The PDK used here is IHP SG13G2 with a modified .lib file: the timing, capacitance and power values were changed, while the .lef, .gds and wire RC files are unchanged. All results below are for the modified .lib, and differ from what the original PDK gives.

File: src/rtl/boot_loader.sv
// rtl/boot_loader.sv - serial frame loader that writes 16-bit words into the instruction ROM
module boot_loader #(
    parameter int ADDR_W         = 15,
    parameter int TIMEOUT_CYCLES = 1200000,
    parameter bit RUN_ON_RESET   = 1'b1
) (
    input  logic              clk,
    input  logic              reset,
    input  logic [7:0]        rx_data,
    input  logic              rx_valid,
    output logic              rom_we,
    output logic [ADDR_W-1:0] rom_addr,
    output logic [15:0]       rom_wdata,
    output logic              cpu_reset,
    output logic              loading,
    output logic              done,
    output logic              error
);

    // Word count and index need one bit more than the address so a full
    // 2**ADDR_W image can be counted, and at least 17 bits to hold any N.
    localparam int               CNT_W     = (ADDR_W >= 16) ? ADDR_W + 1 : 17;
    localparam logic [CNT_W-1:0] MAX_WORDS = CNT_W'(1) << ADDR_W;
    localparam int               TMO_W     = $clog2(TIMEOUT_CYCLES + 1);
    localparam logic [TMO_W-1:0] TMO_LAST  = TMO_W'(TIMEOUT_CYCLES - 1);
    localparam logic [7:0]       MAGIC     = 8'hA5;

    typedef enum logic [2:0] {
        S_IDLE,
        S_RUN,
        S_LEN_HI,
        S_LEN_LO,
        S_DATA_HI,
        S_DATA_LO,
        S_CSUM
    } state_t;

    state_t             state_q;
    logic [7:0]         len_hi_q;
    logic [CNT_W-1:0]   len_q;
    logic [CNT_W-1:0]   idx_q;
    logic [7:0]         word_hi_q;
    logic [7:0]         csum_q;
    logic [TMO_W-1:0]   tmo_q;
    logic               rom_we_q;
    logic [ADDR_W-1:0]  rom_addr_q;
    logic [15:0]        rom_wdata_q;
    logic               cpu_reset_q;
    logic               loading_q;
    logic               done_q;
    logic               error_q;

    logic [CNT_W-1:0]   len_d;
    logic [CNT_W-1:0]   idx_d;
    logic [7:0]         csum_d;

    assign len_d  = CNT_W'({len_hi_q, rx_data});
    assign idx_d  = idx_q + CNT_W'(1);
    assign csum_d = csum_q + rx_data;

    // Frame parser, ROM write port, CPU hold and inter-byte timeout in one FSM
    always_ff @(posedge clk) begin
        if (reset) begin
            state_q     <= RUN_ON_RESET ? S_RUN : S_IDLE;
            len_hi_q    <= '0;
            len_q       <= '0;
            idx_q       <= '0;
            word_hi_q   <= '0;
            csum_q      <= '0;
            tmo_q       <= '0;
            rom_we_q    <= 1'b0;
            rom_addr_q  <= '0;
            rom_wdata_q <= '0;
            cpu_reset_q <= 1'b1;
            loading_q   <= 1'b0;
            done_q      <= 1'b0;
            error_q     <= 1'b0;
        end else begin
            rom_we_q <= 1'b0;
            done_q   <= 1'b0;
            case (state_q)
                S_IDLE, S_RUN: begin
                    tmo_q <= '0;
                    if (rx_valid && rx_data == MAGIC) begin
                        state_q     <= S_LEN_HI;
                        error_q     <= 1'b0;
                        idx_q       <= '0;
                        rom_addr_q  <= '0;
                        csum_q      <= '0;
                        cpu_reset_q <= 1'b1;
                        loading_q   <= 1'b1;
                    end else begin
                        // Releases the CPU the cycle after reset when booting into RUN
                        cpu_reset_q <= (state_q == S_IDLE);
                    end
                end
                default: begin
                    if (rx_valid) begin
                        tmo_q  <= '0;
                        csum_q <= csum_d;
                        case (state_q)
                            S_LEN_HI: begin
                                len_hi_q <= rx_data;
                                state_q  <= S_LEN_LO;
                            end
                            S_LEN_LO: begin
                                len_q <= len_d;
                                if (len_d > MAX_WORDS) begin
                                    state_q   <= S_IDLE;
                                    error_q   <= 1'b1;
                                    loading_q <= 1'b0;
                                end else if (len_d == '0) begin
                                    state_q <= S_CSUM;
                                end else begin
                                    state_q <= S_DATA_HI;
                                end
                            end
                            S_DATA_HI: begin
                                word_hi_q <= rx_data;
                                state_q   <= S_DATA_LO;
                            end
                            S_DATA_LO: begin
                                rom_we_q    <= 1'b1;
                                rom_wdata_q <= {word_hi_q, rx_data};
                                rom_addr_q  <= idx_q[ADDR_W-1:0];
                                idx_q       <= idx_d;
                                state_q     <= (idx_d == len_q) ? S_CSUM : S_DATA_HI;
                            end
                            S_CSUM: begin
                                loading_q <= 1'b0;
                                if (rx_data == csum_q) begin
                                    state_q     <= S_RUN;
                                    cpu_reset_q <= 1'b0;
                                    done_q      <= 1'b1;
                                end else begin
                                    state_q <= S_IDLE;
                                    error_q <= 1'b1;
                                end
                            end
                            default: begin
                                state_q   <= S_IDLE;
                                loading_q <= 1'b0;
                            end
                        endcase
                    end else if (tmo_q == TMO_LAST) begin
                        // Abandon the frame; words already written stay in ROM
                        state_q   <= S_IDLE;
                        error_q   <= 1'b1;
                        loading_q <= 1'b0;
                        tmo_q     <= '0;
                    end else begin
                        tmo_q <= tmo_q + TMO_W'(1);
                    end
                end
            endcase
        end
    end

    assign rom_we    = rom_we_q;
    assign rom_addr  = rom_addr_q;
    assign rom_wdata = rom_wdata_q;
    assign cpu_reset = cpu_reset_q;
    assign loading   = loading_q;
    assign done      = done_q;
    assign error     = error_q;

endmodule

File: config.mk
export PLATFORM = ihp-sg13g2
export DESIGN_NAME = boot_loader
export DESIGN_NICKNAME = d
export VERILOG_FILES = /design/src/rtl/boot_loader.sv
export SDC_FILE = /design/constraint.sdc
export NUM_CORES = 1
export LEC_CHECK = 0
export ABC_AREA = 1
export BUFFER_PORTS_ARGS = -buffer_cell sg13g2_buf_4
export CAP_MARGIN = 20
export CORE_UTILIZATION = 41
export CTS_CLUSTER_SIZE = 6
export DETAILED_ROUTE_END_ITERATION = 6
export LIB_FILES = /design/modified/sg13g2_stdcell_typ_1p20V_25C.lib
export SLEW_MARGIN = 20
export SYNTH_ARGS = -nofsm -noshare
export SYNTH_HDL_FRONTEND = slang
export SYNTH_SLANG_ARGS = --single-unit
File: constraint.sdc
create_clock -name clk -period 2.1 [get_ports clk]
set_input_delay 0.21 -clock clk [delete_from_list [all_inputs] [get_ports clk]]
set_output_delay 0.21 -clock clk [all_outputs]
set_load 0.01 [all_outputs]
File: ihp-sg13g2_excerpts/config.mk
# From ihp-sg13g2/config.mk (excerpt)
# The design's config.mk overrides what is set with ?=.
export DONT_USE_CELLS += \
sg13g2_lgcp_1 \
sg13g2_sighold \
sg13g2_slgcp_1 \
sg13g2_dfrbp_2
export IO_PLACER_V ?= Metal2
export IO_PLACER_H ?= Metal3
export MIN_ROUTING_LAYER    ?= Metal2
export MAX_ROUTING_LAYER    ?= Metal5
File: ihp-sg13g2_excerpts/tech.lef
# From ihp-sg13g2/lef/sg13g2_tech.lef (excerpt)
LAYER Metal1
  TYPE ROUTING ;
  DIRECTION HORIZONTAL ;
  PITCH 0.42 ;
  WIDTH 0.16 ;
END Metal1
LAYER Metal2
  TYPE ROUTING ;
  DIRECTION VERTICAL ;
  PITCH 0.48 ;
  WIDTH 0.20 ;
END Metal2
LAYER Metal3
  TYPE ROUTING ;
  DIRECTION HORIZONTAL ;
  PITCH 0.42 ;
  WIDTH 0.20 ;
END Metal3
LAYER Metal4
  TYPE ROUTING ;
  DIRECTION VERTICAL ;
  PITCH 0.48 ;
  WIDTH 0.20 ;
END Metal4
LAYER Metal5
  TYPE ROUTING ;
  DIRECTION HORIZONTAL ;
  PITCH 0.42 ;
  WIDTH 0.20 ;
END Metal5
# From ihp-sg13g2/lef/sg13g2_stdcell.lef (excerpt)
SITE CoreSite
  CLASS CORE ;
  SIZE 0.48 BY 3.78 ;
END CoreSite
File: ihp-sg13g2_excerpts/setRC.tcl
# From ihp-sg13g2/setRC.tcl (excerpt)
# kohm/um and pF/um, for estimates until the routed wires are extracted.
set_layer_rc -layer Metal2 -resistance 2.53519E-03 -capacitance 1.69121E-04
set_layer_rc -layer Metal3 -resistance 1.54329E-03 -capacitance 1.82832E-04
set_layer_rc -layer Metal4 -resistance 6.31424E-04 -capacitance 1.66454E-04
set_layer_rc -layer Metal5 -resistance 6.84051E-04 -capacitance 8.57431E-05
set_wire_rc -signal -resistance 2.07259E-03 -capacitance 1.73072E-04
set_wire_rc -clock -resistance 2.48603E-03 -capacitance 1.44812E-04
File: ihp-sg13g2_excerpts/modified/cells.lib
/* Modified .lib (not the original IHP SG13G2 values) */
/* An excerpt, not the whole library; the values are the modified ones that the flow read. It holds,
   for a selection of cell families, the type with the most total area after synthesis of run 1.
   Some cells of the worst setup path after layout of run 1 are included. Delay tables are given for
   some arcs of that path, cut to the rows and columns near its slews and loads. The other tables
   are samples, cut to their first index points. Everything else is left out. */
/* /design/modified/sg13g2_stdcell_typ_1p20V_25C.lib (modified) */
library (sg13g2_stdcell_typ_1p20V_25C) {
  delay_model : table_lookup;
  capacitive_load_unit (1,pf);
  leakage_power_unit : "1pW";
  time_unit : "1ns";
  voltage_unit : "1V";
  nom_voltage : 1.2;
  power_lut_template (POWER_7x7ds1) {
    variable_1 : input_transition_time;
    variable_2 : total_output_net_capacitance;
  }
  lu_table_template (TIMING_DELAY_7x7ds1) {
    variable_1 : input_net_transition;
    variable_2 : total_output_net_capacitance;
  }
  power_lut_template (passive_POWER_7x1ds1) {
    variable_1 : input_transition_time;
  }
  cell (sg13g2_a21oi_1) {
    area : 9.072;
    cell_leakage_power : 117.911;
    pin (Y) {
      direction : "output";
      function : "!((A1*A2)+B1)";
      timing () {
        related_pin : "A1";
        timing_sense : negative_unate;
        timing_type : combinational;
        cell_rise (TIMING_DELAY_7x7ds1) {
          index_1 ("0.0186, 0.0966");
          index_2 ("0.001, 0.0234, 0.039");
          values ( \
            "0.0398737, 0.151898, 0.228426", \
            "0.0617506, 0.179488, 0.256376" \
          );
        }
      }
    }
    pin (A1) {
      direction : "input";
      capacitance : 0.00280295;
    }
    pin (A2) {
      direction : "input";
      capacitance : 0.00283603;
    }
    pin (B1) {
      direction : "input";
      capacitance : 0.00267681;
    }
  }
  cell (sg13g2_and2_1) {
    area : 9.072;
    cell_leakage_power : 138.986;
    pin (X) {
      direction : "output";
      function : "(A*B)";
    }
    pin (A) {
      direction : "input";
      capacitance : 0.0021866;
    }
    pin (B) {
      direction : "input";
      capacitance : 0.00218106;
    }
  }
  cell (sg13g2_and2_2) {
    area : 10.8864;
    pin (X) {
      direction : "output";
      function : "(A*B)";
      timing () {
        related_pin : "A";
        timing_sense : positive_unate;
        timing_type : combinational;
        cell_rise (TIMING_DELAY_7x7ds1) {
          index_1 ("0.0966, 0.174, 0.3294");
          index_2 ("0.001, 0.0468, 0.078");
          values ( \
            "0.0912003, 0.151775, 0.185661", \
            "0.11124, 0.17328, 0.207251", \
            "0.140486, 0.205482, 0.239098" \
          );
        }
      }
    }
    pin (A) {
      direction : "input";
      capacitance : 0.00218323;
    }
    pin (B) {
      direction : "input";
      capacitance : 0.00219577;
    }
  }
  cell (sg13g2_buf_1) {
    area : 7.2576;
    cell_leakage_power : 123.555;
    pin (X) {
      direction : "output";
      function : "A";
      timing () {
        related_pin : "A";
        timing_sense : positive_unate;
        timing_type : combinational;
        cell_rise (TIMING_DELAY_7x7ds1) {
          index_1 ("0.0186, 0.0966, 0.174");
          index_2 ("0.001, 0.0234, 0.039");
          values ( \
            "0.055665, 0.129153, 0.177958", \
            "0.0929312, 0.167135, 0.21602", \
            "0.116243, 0.191272, 0.240064" \
          );
        }
      }
    }
    pin (A) {
      direction : "input";
      capacitance : 0.00215022;
    }
  }
  cell (sg13g2_dfrbpq_1) {
    area : 48.9888;
    cell_leakage_power : 908.718;
    pin (Q) {
      direction : "output";
      function : "IQ";
      timing () {
        related_pin : "CLK";
        timing_sense : non_unate;
        timing_type : rising_edge;
        cell_rise (TIMING_DELAY_7x7ds1) {
          index_1 ("0.0186, 0.0966, 0.174");
          index_2 ("0.001, 0.0234");
          values ( \
            "0.123486, 0.175029", \
            "0.153168, 0.205165", \
            "0.173446, 0.225348" \
          );
        }
      }
    }
    pin (CLK) {
      direction : "input";
      capacitance : 0.00288047;
      internal_power () {
        rise_power (passive_POWER_7x1ds1) {
          index_1 ("0.0186, 0.0966");
          values ( \
            "0.0181168, 0.0174832" \
          );
        }
      }
    }
    pin (D) {
      direction : "input";
      capacitance : 0.0014764;
    }
    pin (RESET_B) {
      direction : "input";
      capacitance : 0.00529013;
    }
    ff (IQ,IQN) {
      clear : "RESET_B'";
      clocked_on : "CLK";
      next_state : "D";
    }
  }
  cell (sg13g2_inv_1) {
    area : 5.4432;
    cell_leakage_power : 78.124;
    pin (Y) {
      direction : "output";
      function : "!(A)";
      timing () {
        related_pin : "A";
        timing_sense : negative_unate;
        timing_type : combinational;
        cell_rise (TIMING_DELAY_7x7ds1) {
          index_1 ("0.0186, 0.0966");
          index_2 ("0.001, 0.0234, 0.039");
          values ( \
            "0.0265285, 0.109517, 0.165297", \
            "0.0513851, 0.164319, 0.222321" \
          );
        }
      }
    }
    pin (A) {
      direction : "input";
      capacitance : 0.00306817;
    }
  }
  cell (sg13g2_nand2_1) {
    area : 7.2576;
    cell_leakage_power : 134.868;
    pin (Y) {
      direction : "output";
      function : "!(A*B)";
    }
    pin (A) {
      direction : "input";
      capacitance : 0.00337654;
    }
    pin (B) {
      direction : "input";
      capacitance : 0.0034844;
    }
  }
  cell (sg13g2_nand2_2) {
    area : 10.8864;
    pin (Y) {
      direction : "output";
      function : "!(A*B)";
      timing () {
        related_pin : "A";
        timing_sense : negative_unate;
        timing_type : combinational;
        cell_fall (TIMING_DELAY_7x7ds1) {
          index_1 ("0.0186, 0.0966, 0.174");
          index_2 ("0.001, 0.0468");
          values ( \
            "0.0388626, 0.179882", \
            "0.0681299, 0.237839", \
            "0.0846432, 0.28818" \
          );
        }
      }
    }
    pin (A) {
      direction : "input";
      capacitance : 0.0065422;
    }
    pin (B) {
      direction : "input";
      capacitance : 0.00668436;
    }
  }
  cell (sg13g2_nor2_1) {
    area : 7.2576;
    cell_leakage_power : 125.214;
    pin (Y) {
      direction : "output";
      function : "!(A+B)";
      internal_power () {
        related_pin : "B";
        rise_power (POWER_7x7ds1) {
          index_1 ("0.0186, 0.0966, 0.174");
          index_2 ("0.001, 0.0234, 0.039");
          values ( \
            "0.00261938, 0.0031093, 0.00311224", \
            "0.00252156, 0.00281228, 0.00285393", \
            "0.00270225, 0.00278635, 0.00280867" \
          );
        }
      }
    }
    pin (A) {
      direction : "input";
      capacitance : 0.00325353;
    }
    pin (B) {
      direction : "input";
      capacitance : 0.00312339;
    }
  }
  cell (sg13g2_nor2b_2) {
    area : 12.7008;
    pin (Y) {
      direction : "output";
      function : "!(A+!B_N)";
      timing () {
        related_pin : "A";
        timing_sense : negative_unate;
        timing_type : combinational;
        cell_rise (TIMING_DELAY_7x7ds1) {
          index_1 ("0.0186, 0.0966");
          index_2 ("0.001, 0.0468");
          values ( \
            "0.0264208, 0.143549", \
            "0.0441226, 0.173929" \
          );
        }
      }
    }
    pin (A) {
      direction : "input";
      capacitance : 0.00606867;
    }
    pin (B_N) {
      direction : "input";
      capacitance : 0.0028681;
    }
  }
  cell (sg13g2_nor3_2) {
    area : 16.3296;
    pin (Y) {
      direction : "output";
      function : "!(A+B+C)";
      timing () {
        related_pin : "C";
        timing_sense : negative_unate;
        timing_type : combinational;
        cell_rise (TIMING_DELAY_7x7ds1) {
          index_1 ("0.0186, 0.0966, 0.174");
          index_2 ("0.001, 0.0468");
          values ( \
            "0.0398162, 0.218032", \
            "0.0597936, 0.243242", \
            "0.0720603, 0.269565" \
          );
        }
        cell_fall (TIMING_DELAY_7x7ds1) {
          index_1 ("0.0186, 0.0966");
          index_2 ("0.001, 0.0468");
          values ( \
            "0.0188476, 0.0645334", \
            "0.0373158, 0.104456" \
          );
        }
      }
    }
    pin (A) {
      direction : "input";
      capacitance : 0.00616287;
    }
    pin (B) {
      direction : "input";
      capacitance : 0.00615443;
    }
    pin (C) {
      direction : "input";
      capacitance : 0.00596188;
    }
  }
  cell (sg13g2_o21ai_1) {
    area : 9.072;
    cell_leakage_power : 108.91;
    pin (Y) {
      direction : "output";
      function : "!((A1+A2)*B1)";
      timing () {
        related_pin : "A1";
        timing_sense : negative_unate;
        timing_type : combinational;
        cell_rise (TIMING_DELAY_7x7ds1) {
          index_1 ("0.0186, 0.0966");
          index_2 ("0.001, 0.0234");
          values ( \
            "0.0574837, 0.192319", \
            "0.0819995, 0.220188" \
          );
        }
      }
      internal_power () {
        related_pin : "B1";
        rise_power (POWER_7x7ds1) {
          index_1 ("0.0186, 0.0966");
          index_2 ("0.001, 0.0234, 0.039");
          values ( \
            "0.00238207, 0.00310443, 0.00309371", \
            "0.00216635, 0.00277245, 0.00282726" \
          );
        }
      }
    }
    pin (A1) {
      direction : "input";
      capacitance : 0.00266352;
    }
    pin (A2) {
      direction : "input";
      capacitance : 0.00263907;
    }
    pin (B1) {
      direction : "input";
      capacitance : 0.00253561;
    }
  }
  cell (sg13g2_tiehi) {
    area : 7.2576;
    cell_leakage_power : 64.4534;
    pin (L_HI) {
      direction : "output";
      function : "1";
    }
  }
  cell (sg13g2_xnor2_1) {
    area : 14.5152;
    cell_leakage_power : 257.092;
    pin (Y) {
      direction : "output";
      function : "!(A^B)";
      timing () {
        related_pin : "A";
        timing_sense : non_unate;
        timing_type : combinational;
        cell_rise (TIMING_DELAY_7x7ds1) {
          index_1 ("0.0186, 0.0966, 0.174");
          index_2 ("0.001, 0.0234");
          values ( \
            "0.0505884, 0.173366", \
            "0.0762022, 0.203282", \
            "0.0921139, 0.229121" \
          );
        }
      }
    }
    pin (A) {
      direction : "input";
      capacitance : 0.00584666;
    }
    pin (B) {
      direction : "input";
      capacitance : 0.00529184;
    }
  }
}
The following results are with the modified .lib, not the original.
## Word level (Yosys, flattened, before mapping)

Index checks and enable logic that the tools add are counted.

| storage, ports and cells | value |
|---|---|
| bits in registers | 117 |
| output and inout port bits | 36 |
| logic and storage cells | 99 |

| operators by class | value |
|---|---|
| $add $sub $neg | 3 |
| magnitude comparators | 1 |
| eq/ne operators | 15 |
| mux-type cells | 40 |
| bitwise logic cells | 3 |
| reduce and logical (&&, ||, !) cells | 23 |

Operators by type and width:

| operator | number |
|---|---|
| 2-to-1 mux 17 bit | 4 |
| 2-to-1 mux 15 bit | 4 |
| 2-to-1 mux 8 bit | 3 |
| adder 21 x 1 -> 21 bit, second input constant | 1 |
| == test 21 bit, second input constant | 1 |
| 2-to-1 mux 1 bit | 19 |
| AND reduction 3 bit | 6 |
| adder 17 x 1 -> 17 bit, second input constant | 1 |
| == test 17 x 16 -> 1 bit | 1 |
| zero test 17 bit | 1 |
| > comparator 16 bit, second input constant | 1 |
| 2-to-1 mux 3 bit | 5 |
| case mux 3 bit (5 select lines) | 1 |
| OR reduction 5 bit | 2 |
| == test 3 bit, second input constant | 3 |
| adder 8 bit | 1 |
| == test 8 bit | 1 |
| == test 8 bit, second input constant | 1 |
| inequality test 4 x 3 -> 1 bit, second input constant | 2 |
| nonzero test 2 bit | 4 |
| == test 3 x 2 -> 1 bit, second input constant | 2 |
| AND reduction 5 bit | 1 |
| 2-to-1 mux 2 bit | 2 |
| inequality test 4 x 1 -> 1 bit, second input constant | 1 |
| 13 further kinds | 17 |

## Longest topological paths before layout

Gate-level depths: netlist of run 1.

| depth | value |
|---|---|
| depth after elaboration | 6 |
| mapped depth | 20 |
| depth with buffers taken out | 19 |

## Least setup slack after synthesis of run 1

No wires, ideal clock.

| timing path | value |
|---|---|
| kind | register to register |
| from | reg tmo_q[0] |
| to | reg tmo_q[20] |
| library setup time | 0.099 ns |
| arrival | 1.530 ns |
| path slack | 0.471 ns |
| cell stages (with the launch flop) | 16 |
| buffers on the path | 0 |
| period minus slack after synthesis | 1.629 ns |
| path through | dfrbpq_1 > nand2_2 > nor2b_2 > nand2_2 > nor2b_2 > nand2_2 > nor2b_2 > nand2_2 > nor3_2 > nand2_2 > nor4_2 > nand2_2 > nor4_2 > and2_2 > and2_1 > nor3_2 |

| between the ends | value |
|---|---|
| cells in the longest elaborated chain, start to end | 2 |
| elaborated cells between the ends (all ways) | 3 |

Ends and longest elaborated chain:

| element | line | text |
|---|---|---|
| start: declaration | 44 | `logic [TMO_W-1:0] tmo_q;` |
| start signal: assignment | 152 | `tmo_q <= tmo_q + TMO_W'(1);` |
| parallel branches: the longest is 2 deep, another holds adder 21 x 1 -> 21 bit | n/a |  |

Several ways; the timed one is not identified.
A chain may end at the register's enable or synchronous reset.

## Worst setup path after layout of run 1

Ends and elaborated chain as after synthesis.

## The excerpt's cells in the synthesized netlist of run 1

Instances and area:

| cell | number | area (um^2) |
|---|---|---|
| dfrbpq_1 | 117 | 5731.7 |
| nor2_1 | 119 | 863.7 |
| o21ai_1 | 77 | 698.5 |
| a21oi_1 | 63 | 571.5 |
| inv_1 | 95 | 517.1 |
| buf_1 | 28 | 203.2 |
| nand2_1 | 20 | 145.2 |
| xnor2_1 | 10 | 145.2 |
| nand2_2 | 9 | 98.0 |
| and2_1 | 6 | 54.4 |
| nor2b_2 | 3 | 38.1 |
| nor3_2 | 2 | 32.7 |
| and2_2 | 1 | 10.9 |
| tiehi | 1 | 7.3 |
| other types (14) | 128 | 1413.8 |
| all cells | 679 | 10531.1 |

## Worst setup path after layout of run 1, arc by arc

Extracted parasitics: loads include the wires, and delays are computed at the effective capacitance, not at the whole load.

| launch | value |
|---|---|
| kind | register to register |
| launch clock arrival | 0.4130 ns |

Arcs:

| cell | pins | edge in and out | wire delay to the input (ns) | slew at the input (ns) | fanout | load (pF) | arc delay (ns) |
|---|---|---|---|---|---|---|---|
| dfrbpq_1 | CLK -> Q | rise -> rise | 0.0000 | 0.0257 | 3 | 0.0169 | 0.1626 |
| nand2_2 | A -> Y | rise -> fall | 0.0002 | 0.0604 | 2 | 0.0102 | 0.0858 |
| nor2b_2 | A -> Y | fall -> rise | 0.0001 | 0.0666 | 3 | 0.0153 | 0.0762 |
| nand2_2 | A -> Y | rise -> fall | 0.0002 | 0.0725 | 2 | 0.0104 | 0.0922 |
| nor2b_2 | A -> Y | fall -> rise | 0.0001 | 0.0703 | 3 | 0.0142 | 0.0742 |
| nand2_2 | A -> Y | rise -> fall | 0.0001 | 0.0693 | 2 | 0.0104 | 0.0906 |
| nor2b_2 | A -> Y | fall -> rise | 0.0001 | 0.0694 | 4 | 0.0208 | 0.0921 |
| nand2_2 | A -> Y | rise -> fall | 0.0002 | 0.0912 | 4 | 0.0192 | 0.1329 |
| nor3_2 | C -> Y | fall -> rise | 0.0001 | 0.1079 | 3 | 0.0166 | 0.1247 |
| nand2_2 | A -> Y | rise -> fall | 0.0001 | 0.1233 | 4 | 0.0183 | 0.1423 |
| nor4_2 | D -> Y | fall -> rise | 0.0002 | 0.1117 | 3 | 0.0157 | 0.1550 |
| nand2_2 | A -> Y | rise -> fall | 0.0002 | 0.1645 | 4 | 0.0199 | 0.1646 |
| nor4_2 | D -> Y | fall -> rise | 0.0002 | 0.1281 | 3 | 0.0118 | 0.1382 |
| and2_2 | A -> X | rise -> rise | 0.0002 | 0.1416 | 3 | 0.0148 | 0.1214 |
| and2_1 | A -> X | rise -> rise | 0.0001 | 0.0387 | 1 | 0.0067 | 0.0710 |
| nor3_2 | C -> Y | rise -> fall | 0.0000 | 0.0310 | 1 | 0.0020 | 0.0229 |

| at the end point | value |
|---|---|
| arrival | 2.1614 ns |
| required time | 2.4181 ns |
| path slack | 0.2566 ns |

The following results are with the modified .lib, not the original.
==> qor.csv, run 1 <==
metric,value,unit
status,"complete, but fails checks",
violations,fanout limit,
ir_worst_vdd,10870,uV
worstMarginPinSlew,0.5231,ns
ys_types,28,
synth_area,10530,um^2
grt_max_degree,17,
clkPwrFrac,38.6,%
crit_path_start_kind,flip-flop,
slew_viol_final,0,
fillCellCount,1458,
vias,4797,
drv_cap,0,
drv_fanout,1,
final_cell_mix,"119 x nor2_1, 117 x dfrbpq_1, 117 x tiehi",
syn_to_final_growth,29.85,%
post-route-period-util,87.78,%
setup_slack,0.2566,ns
seqPwrFrac,60.3,%
layout-drive-gt1-share,12.94,%
netlist_instances,679,
die_area,38130,um^2
fin_area,13680,um^2
wirelength,18390,um
initial_core_util,41.51,%
overflow,0,
synth.avg_cell_area,15.51,um^2
diodes,0,
drt_iter0_markers,178,
critPathMaxFanout,4,
cts_tree,done,
cts_root_buffer,buf_8,
final.setup_skew,0.01186,ns
vias_per_cell,5.260,
critPathRequiredTime,2.42,ns
hold_path.class,input port to flip-flop,
die_y,195.3,um
rsz0062_at_grt,false,
clockBufferDepth,3,
hold_violations,0,
slew_headroom,79.14,%
antenna_found_initial,0,
ios,47,
cp-end-kind,flip-flop,
multi_input_area,4017,um^2
post-cts-setup-buffer-count,0,
nets,914,
p_switching,942.1,uW
power_density,600.5,nW/um^2
postPlaceCellArea,12100,um^2
finalCriticalPeriod,1.843,ns
clk_latency,0.41,ns
hold_buffers,1,
cts_buffers,49,
p_comb_share,1.2,%
rows,42,
worstPathArrival,2.16,ns
port_buffers,46,
track_usage,6.626,%
grt_first_pass_wirelength,29750,um
final_common_cell,nor2_1,
cts_resized,0,
fmax,542.5,MHz
pre_cts_ws,0.2724,ns
h-tree-depth,5,
swShare,11.47,%
regArea,5732,um^2
taps,0,
ys_ff_latch,117,
die_w,195.3,um
ant_nets,0,
p_int,7.270,mW
crit_type,flip-flop to flip-flop,
synth_warnings,1,
post-route-drc-count,0,
path_clk_slew,0.03,ns
first_global_vias,4854,
dp_hpwl,13720,um
wl_per_cell,20.17,um
leakage,936.5,nW
cts.sinks,117,
postLayoutCoreUtil,53.90,%
drtPass1Iterations,4,
finalSetupTns,0,ns
setup_viol,0,
coreArea,25380,um^2
gp_congestion,0.4743,
yosysSeqAreaShare,54.43,%
[cells in the mapped netlist]
| cell | n | share of area, % |
|---|---|---|
| nor2b_1 | 20 | 1.7 |
| and2_2 | 1 | 0.10 |
| inv_1 | 95 | 4.9 |
| nor2b_2 | 3 | 0.36 |
| nor3_2 | 2 | 0.31 |
| nand2_2 | 9 | 0.93 |
| xnor2_1 | 10 | 1.4 |
| nor3_1 | 33 | 2.8 |
| buf_8 | 2 | 0.45 |
| nor4_1 | 8 | 0.83 |
| nor2_2 | 1 | 0.10 |
| a22oi_1 | 39 | 4.0 |
| dfrbpq_1 | 117 | 54 |
| o21ai_1 | 77 | 6.6 |
| buf_2 | 1 | 0.086 |
| nand3_1 | 4 | 0.34 |
| a21o_1 | 1 | 0.12 |
| and3_1 | 3 | 0.36 |
| nand4_1 | 2 | 0.21 |
| buf_1 | 28 | 1.9 |
| xor2_1 | 6 | 0.83 |
| and4_1 | 2 | 0.28 |
| and2_1 | 6 | 0.52 |
| a21oi_1 | 63 | 5.4 |
| tiehi | 1 | 0.069 |
| nand2_1 | 20 | 1.4 |
| nor4_2 | 6 | 1.2 |
| nor2_1 | 119 | 8.2 |
[final timing paths]
| path | start | to | slack (ns) | cells after the start |
|---|---|---|---|---|
| setup / recovery | tmo_q[0]$_SDFF_PP0_ | tmo_q[20]$_SDFF_PP0_ | 0.26 | 15 |
| hold / removal | rx_data[7] | len_hi_q[7]$_SDFFE_PP0P_ | 0.02 | 3 |
| setup reg to reg | tmo_q[0]$_SDFF_PP0_ | tmo_q[20]$_SDFF_PP0_ | 0.26 | 15 |
| hold reg to reg | tmo_q[0]$_SDFF_PP0_ | tmo_q[0]$_SDFF_PP0_ | 0.23 | 1 |
[final cells by class]
| class | count | share of cell area [%] |
|---|---|---|
| multi-input cells | 435 | 29.37 |
| clock inverters | 11 | 0.4378 |
| tie cells | 117 | 6.209 |
| flip-flops and latches | 117 | 41.91 |
| repair buffers | 88 | 7.296 |
| inverters | 95 | 3.781 |
| clock buffers | 49 | 11.00 |
[power by group through the flow]
stage	logic, mW	registers (mW)	clock network [mW]
after global placement	0.0926	4.99	0
after floorplan	0.0565	4.99	0
after global routing	0.110	4.95	3.33
after CTS	0.0940	4.95	3.21
after detailed placement	0.0927	4.99	0
final	0.0971	4.95	3.17
[critical path, cell delays in order, from the launching register on]
cell	delay [ns]
dfrbpq_1	0.16
nand2_2	0.09
nor2b_2	0.08
nand2_2	0.09
nor2b_2	0.07
nand2_2	0.09
nor2b_2	0.09
nand2_2	0.13
nor3_2	0.12
nand2_2	0.14
nor4_2	0.15
nand2_2	0.16
nor4_2	0.14
and2_2	0.12
and2_1	0.07
nor3_2	0.02
[logic make-up (layout without fill, tap and decap cells)]
kind of cell | count (synthesis) | after routing | synth area share, %
xor gates and xnor gates | 16 | 16 | 2.205
other | 1 | 117 | 0.06892
buffers and inverters | 126 | 243 | 7.374
AOI/OAI and AO/OA | 180 | 180 | 16.20
DFF | 117 | 117 | 54.43
and+or+nand+nor | 239 | 239 | 19.73
[metal layers]
metal,routed length [um],vias to the layer above,share of wire [%],track usage [%]
Metal2,9925,2044,54,16.28
Metal1,-,2698,-,-
Metal3,8147,55,44,10.76
Metal5,0,-,0,0
Metal4,319,0,1.7,0.05794
[through the flow]
step	hold WS (ns)	power, mW	cells
2_1_floorplan	0.2047	5.047	795
3_3_place_gp	0.2150	5.084	851
3_5_place_dp	0.2211	5.084	851
4_1_cts	0.008923	8.255	912
5_1_grt	0.01024	8.388	912
6_report	0.02294	8.213	912
[flip-flops by register name (all words and copies together), names as in the netlist]
name       count
len_q         16
len_hi_q       8
rom_addr      15
tmo_q         21
cpu_reset      1
rom_we         1
word_hi_q      8
csum_q         8
error          1
idx_q         17
loading        1
state_q        3
done           1
rom_wdata     16
Note: power is estimated with default switching activity, not from simulation.
==> run 2, diff against run 1 <==
HOLD_SLACK_MARGIN = 0.15   (was not set)
The following results are with the modified .lib, not the original.
==> qor.csv, run 2 (same netlist as run 1, synthesis figures left out) <==
metric,value,unit,change
hold_violations,0,,unchanged
rows,42,,unchanged
regArea,5732,um^2,unchanged
multi_input_area,4017,um^2,unchanged
syn_to_final_growth,31.09,%,was 29.85%
wl_per_cell,20.10,um,was 20.17 um
fillCellCount,1452,,was 1458
cts_tree,done,,unchanged
taps,0,,unchanged
drtPass1Iterations,4,,unchanged
dp_hpwl,13720,um,unchanged
critPathMaxFanout,4,,unchanged
critPathRequiredTime,2.41,ns,was 2.42 ns
slew_viol_final,0,,unchanged
ir_worst_vdd,10890,uV,was 10870 uV
crit_path_start_kind,flip-flop,,unchanged
coreArea,25380,um^2,unchanged
worstPathArrival,2.16,ns,about the same
wirelength,18490,um,was 18390 um
first_global_vias,4881,,was 4854
fmax,542.0,MHz,was 542.5 MHz
ios,47,,unchanged
rsz0062_at_grt,false,,unchanged
fin_area,13810,um^2,was 13680 um^2
postPlaceCellArea,12100,um^2,unchanged
die_w,195.3,um,unchanged
crit_type,flip-flop to flip-flop,,unchanged
cts_root_buffer,buf_8,,unchanged
postLayoutCoreUtil,54.41,%,was 53.90%
final_common_cell,nor2_1,,unchanged
violations,fanout limit,,unchanged
drt_iter0_markers,179,,was 178
worstMarginPinSlew,0.5155,ns,was 0.5231 ns
post-route-period-util,87.86,%,was 87.78%
leakage,930.4,nW,was 936.5 nW
drv_cap,0,,unchanged
post-route-drc-count,0,,unchanged
largest_register_ffs,21,,unchanged
diodes,0,,unchanged
final_cell_mix,"119 x nor2_1, 117 x dfrbpq_1, 117 x tiehi",,unchanged
clk_latency,0.41,ns,about the same
reg.largest.list,"tmo_q: 21 flops, idx_q: 17 flops",,unchanged
gp_congestion,0.4743,,unchanged
path_clk_slew,0.03,ns,about the same
track_usage,6.644,%,was 6.626%
finalCriticalPeriod,1.845,ns,was 1.843 ns
h-tree-depth,5,,unchanged
total_power,8.223,mW,was 8.213 mW
slew_headroom,79.44,%,was 79.14%
grt_first_pass_wirelength,29850,um,was 29750 um
port_buffers,46,,unchanged
hold_path.class,input port to flip-flop,,unchanged
power_density,595.5,nW/um^2,was 600.5 nW/um^2
antenna_found_initial,0,,unchanged
cts.sinks,117,,unchanged
cp-end-kind,flip-flop,,unchanged
vias,4847,,was 4797
grt_max_degree,17,,unchanged
die_y,195.3,um,unchanged
regMostFlops,tmo_q,,unchanged
holdWs,0.1529,ns,was 0.02294 ns
initial_core_util,41.51,%,unchanged
nets,922,,was 914
cts_buffers,49,,unchanged
ant_nets,0,,unchanged
cts_resized,0,,unchanged
setup_viol,0,,unchanged
clockBufferDepth,3,,unchanged
layout-drive-gt1-share,12.83,%,was 12.94%
finalSetupTns,0,ns,unchanged
overflow,0,,unchanged
drv_fanout,1,,unchanged
status,"complete, but fails checks",,unchanged
vias_per_cell,5.268,,was 5.260
die_area,38130,um^2,unchanged
final.setup_skew,0.007714,ns,was 0.01186 ns
[run 2: changes by cell type in the layout (fill, tap and decap cells not counted), sizes merged]
| cell | previous run | this run |
|---|---|---|
| dlygate4sd3 | 1 | 9 |
[run 2: what timing repair did]
action / in CTS / in global routing
hold buffers: 9 / 0
setup buffers: 0 / 0
endpoints found under the hold margin: 39 / 0
endpoints found under the setup margin: 0 / 0
[run 2: area by class of cell]
cell class	count	share of cell area [%]
clock inverter	11	0.4336
clock buffer	49	10.89
multi-input combinational	435	29.09
timing repair buffer	96	8.173
sequential	117	41.51
inverter	95	3.745
tie	117	6.150
[run 2: where the power goes]
part | internal, mW | switching (mW)
clock network | 2.30 | 0.871
logic | 0.0326 | 0.0725
registers | 4.95 | 0.000816
[run 2: worst max-delay path: stages, from the launching register on]
cell      delay, ns
dfrbpq_1       0.16
nand2_2        0.09
nor2b_2        0.08
nand2_2        0.09
nor2b_2        0.07
nand2_2        0.09
nor2b_2        0.09
nand2_2        0.13
nor3_2         0.12
nand2_2        0.14
nor4_2         0.15
nand2_2        0.16
nor4_2         0.14
and2_2         0.12
and2_1         0.07
nor3_2         0.02
[run 2: through the flow]
stage | setup slack, ns | cells
after floorplan | 0.4711 | 795
after global routing | 0.03949 | 920
after global placement | 0.3473 | 851
final | 0.2549 | 920
after detailed placement | 0.2724 | 851
after CTS | 0.2658 | 920
[run 2: layer usage]
| metal | wire [um] | GRT usage [%] | vias up |
|---|---|---|---|
| Metal5 | 0 | 0 | - |
| Metal4 | 376 | 0.05794 | 0 |
| Metal3 | 8149 | 10.72 | 71 |
| Metal2 | 9962 | 16.42 | 2060 |
| Metal1 | - | - | 2716 |
[run 2: final timing paths]
path              cells past startpoint                start                  endpoint  slack (ns)
setup / recovery                     15  tmo_q[0]$_SDFF_PP0_      tmo_q[20]$_SDFF_PP0_        0.25
hold / removal                        3           rx_data[5]  len_hi_q[5]$_SDFFE_PP0P_        0.15
setup reg to reg                     15  tmo_q[0]$_SDFF_PP0_      tmo_q[20]$_SDFF_PP0_        0.25
hold reg to reg                       1  tmo_q[0]$_SDFF_PP0_       tmo_q[0]$_SDFF_PP0_        0.23
==> run 3, diff against run 2 <==
CORE_ASPECT_RATIO = 1.5   (was not set)
clock period = 2 ns   (was 2.1 ns; I/O delays follow)
The following results are with the modified .lib, not the original.
==> qor.csv, run 3 (same netlist as run 1, synthesis figures left out) <==
metric,value,unit,change
status,"complete, but fails checks",,unchanged
violations,fanout limit,,unchanged
worstPathArrival,2.13,ns,was 2.16 ns
cp-end-kind,flip-flop,,unchanged
stdcell_count,934,,was 920
syn_to_final_growth,32.04,%,was 31.09%
total_power,8.628,mW,was 8.223 mW
track_usage,6.849,%,was 6.644%
wl_per_cell,20.17,um,was 20.10 um
cts_buffers,49,,unchanged
cts.sinks,117,,unchanged
nets,936,,was 922
fillCellCount,1415,,was 1452
drv_cap,0,,unchanged
cts_resized,0,,unchanged
overflow,0,,unchanged
regMostFlops,tmo_q,,unchanged
first_global_vias,4980,,was 4881
critPathRequiredTime,2.31,ns,was 2.41 ns
critPathMaxFanout,6,,was 4
hold_path.class,flip-flop to flip-flop,,was input port to flip-flop
coreArea,25170,um^2,was 25380 um^2
final_common_cell,nor2_1,,unchanged
port_buffers,46,,unchanged
antenna_found_initial,0,,unchanged
h-tree-depth,5,,unchanged
leakage,910.5,nW,was 930.4 nW
final_cell_mix,"119 x nor2_1, 117 x dfrbpq_1, 117 x tiehi",,unchanged
setup_viol,0,,unchanged
ant_nets,0,,unchanged
postLayoutCoreUtil,55.26,%,was 54.41%
vias,5050,,was 4847
finalCriticalPeriod,1.828,ns,was 1.845 ns
ios,47,,unchanged
vias_per_cell,5.407,,was 5.268
slew_headroom,84.68,%,was 79.44%
drtPass1Iterations,4,,unchanged
drv_fanout,1,,unchanged
wirelength,18840,um,was 18490 um
path_clk_slew,0.03,ns,about the same
hold_violations,0,,unchanged
dp_hpwl,14260,um,was 13720 um
die_w,165.9,um,was 195.3 um
reg.largest.list,"tmo_q: 21 flops, idx_q: 17 flops",,unchanged
ir_worst_vdd,8524,uV,was 10890 uV
die_area,38360,um^2,was 38130 um^2
crit_type,flip-flop to flip-flop,,unchanged
post-route-period-util,91.38,%,was 87.86%
multi_input_area,4017,um^2,unchanged
clk_latency,0.41,ns,about the same
regArea,5732,um^2,unchanged
post-place-cells,859,,was 851
gp_congestion,0.4767,,was 0.4743
post-route-drc-count,0,,unchanged
diodes,0,,unchanged
final.setup_skew,0.005711,ns,was 0.007714 ns
cts_tree,done,,unchanged
clockBufferDepth,3,,unchanged
layout-drive-gt1-share,12.85,%,was 12.83%
cts_root_buffer,buf_8,,unchanged
crit_path_start_kind,flip-flop,,unchanged
slew_viol_final,0,,unchanged
initial_core_util,41.85,%,was 41.51%
grt_max_degree,17,,unchanged
power_density,620.4,nW/um^2,was 595.5 nW/um^2
worstMarginPinSlew,0.3841,ns,was 0.5155 ns
grt_first_pass_wirelength,30560,um,was 29850 um
taps,0,,unchanged
die_y,231.3,um,was 195.3 um
drt_iter0_markers,262,,was 179
largest_register_ffs,21,,unchanged
fmax,547.1,MHz,was 542.0 MHz
rows,51,,was 42
rsz0062_at_grt,true,,was false
==> run 3: final timing paths <==
kind	from	end	slack, ns	cells after the start
min	tmo_q[0]$_SDFF_PP0_	tmo_q[0]$_SDFF_PP0_	0.22	1
max	idx_q[1]$_SDFFE_PP0P_	state_q[1]$_SDFFE_PP0P_	0.17	13
max reg2reg	idx_q[1]$_SDFFE_PP0P_	state_q[1]$_SDFFE_PP0P_	0.17	13
min reg2reg	tmo_q[0]$_SDFF_PP0_	tmo_q[0]$_SDFF_PP0_	0.22	1
==> run 3: layer usage <==
| metal | GRT usage (%) | vias to the layer above | part of all wire [%] | wire length, um |
|---|---|---|---|---|
| Metal1 | - | 2738 | - | - |
| Metal2 | 18.78 | 2195 | 57 | 10680 |
| Metal3 | 9.339 | 115 | 39 | 7307 |
| Metal4 | 0.4824 | 2 | 4.5 | 853 |
| Metal5 | 0 | - | 0.011 | 2 |
==> run 3: worst max-delay path, stage by stage (launching register included) <==
cell	delay, ns
dfrbpq_1	0.18
and3_1	0.16
nand2_2	0.10
nor4_2	0.14
nand2_1	0.19
nor4_2	0.18
nand2_1	0.12
nor4_1	0.21
nor2_1	0.08
nor2b_1	0.05
nor2_1	0.03
nor3_1	0.12
a21oi_1	0.08
o21ai_1	0.07
==> run 3: what timing repair did <==
action / in CTS / in global routing
setup endpoints to repair: 0 / 2
hold endpoints to repair: 43 / 0
hold buffers: 10 / 0
setup buffers: 0 / 5
==> run 3: metrics by stage <==
stage                     setup WS [ns]  instance area [um^2]  TNS (ns)  hold WS (ns)
after floorplan                  0.3711                 11370         0        0.2047
after global placement           0.2304                 12140         0        0.2139
after detailed placement         0.1776                 12140         0        0.2147
after CTS                        0.1526                 13870         0        0.2207
after global routing           -0.01311                 13910  -0.01311        0.2373
final                            0.1723                 13910         0        0.2243
==> run 3: power breakdown <==
group	switching [mW]	internal, mW	total, mW
sequential	0.00104	5.19	5.20
clock	0.907	2.41	3.32
combinational	0.0770	0.0363	0.113
==> run 3: layout make-up <==
type	count	area share, %
clock buffer	49	10.82
sequential	117	41.21
timing repair buffer	110	8.832
inverter	95	3.718
clock inverter	11	0.4305
tie	117	6.106
multi-input combinational	435	28.88
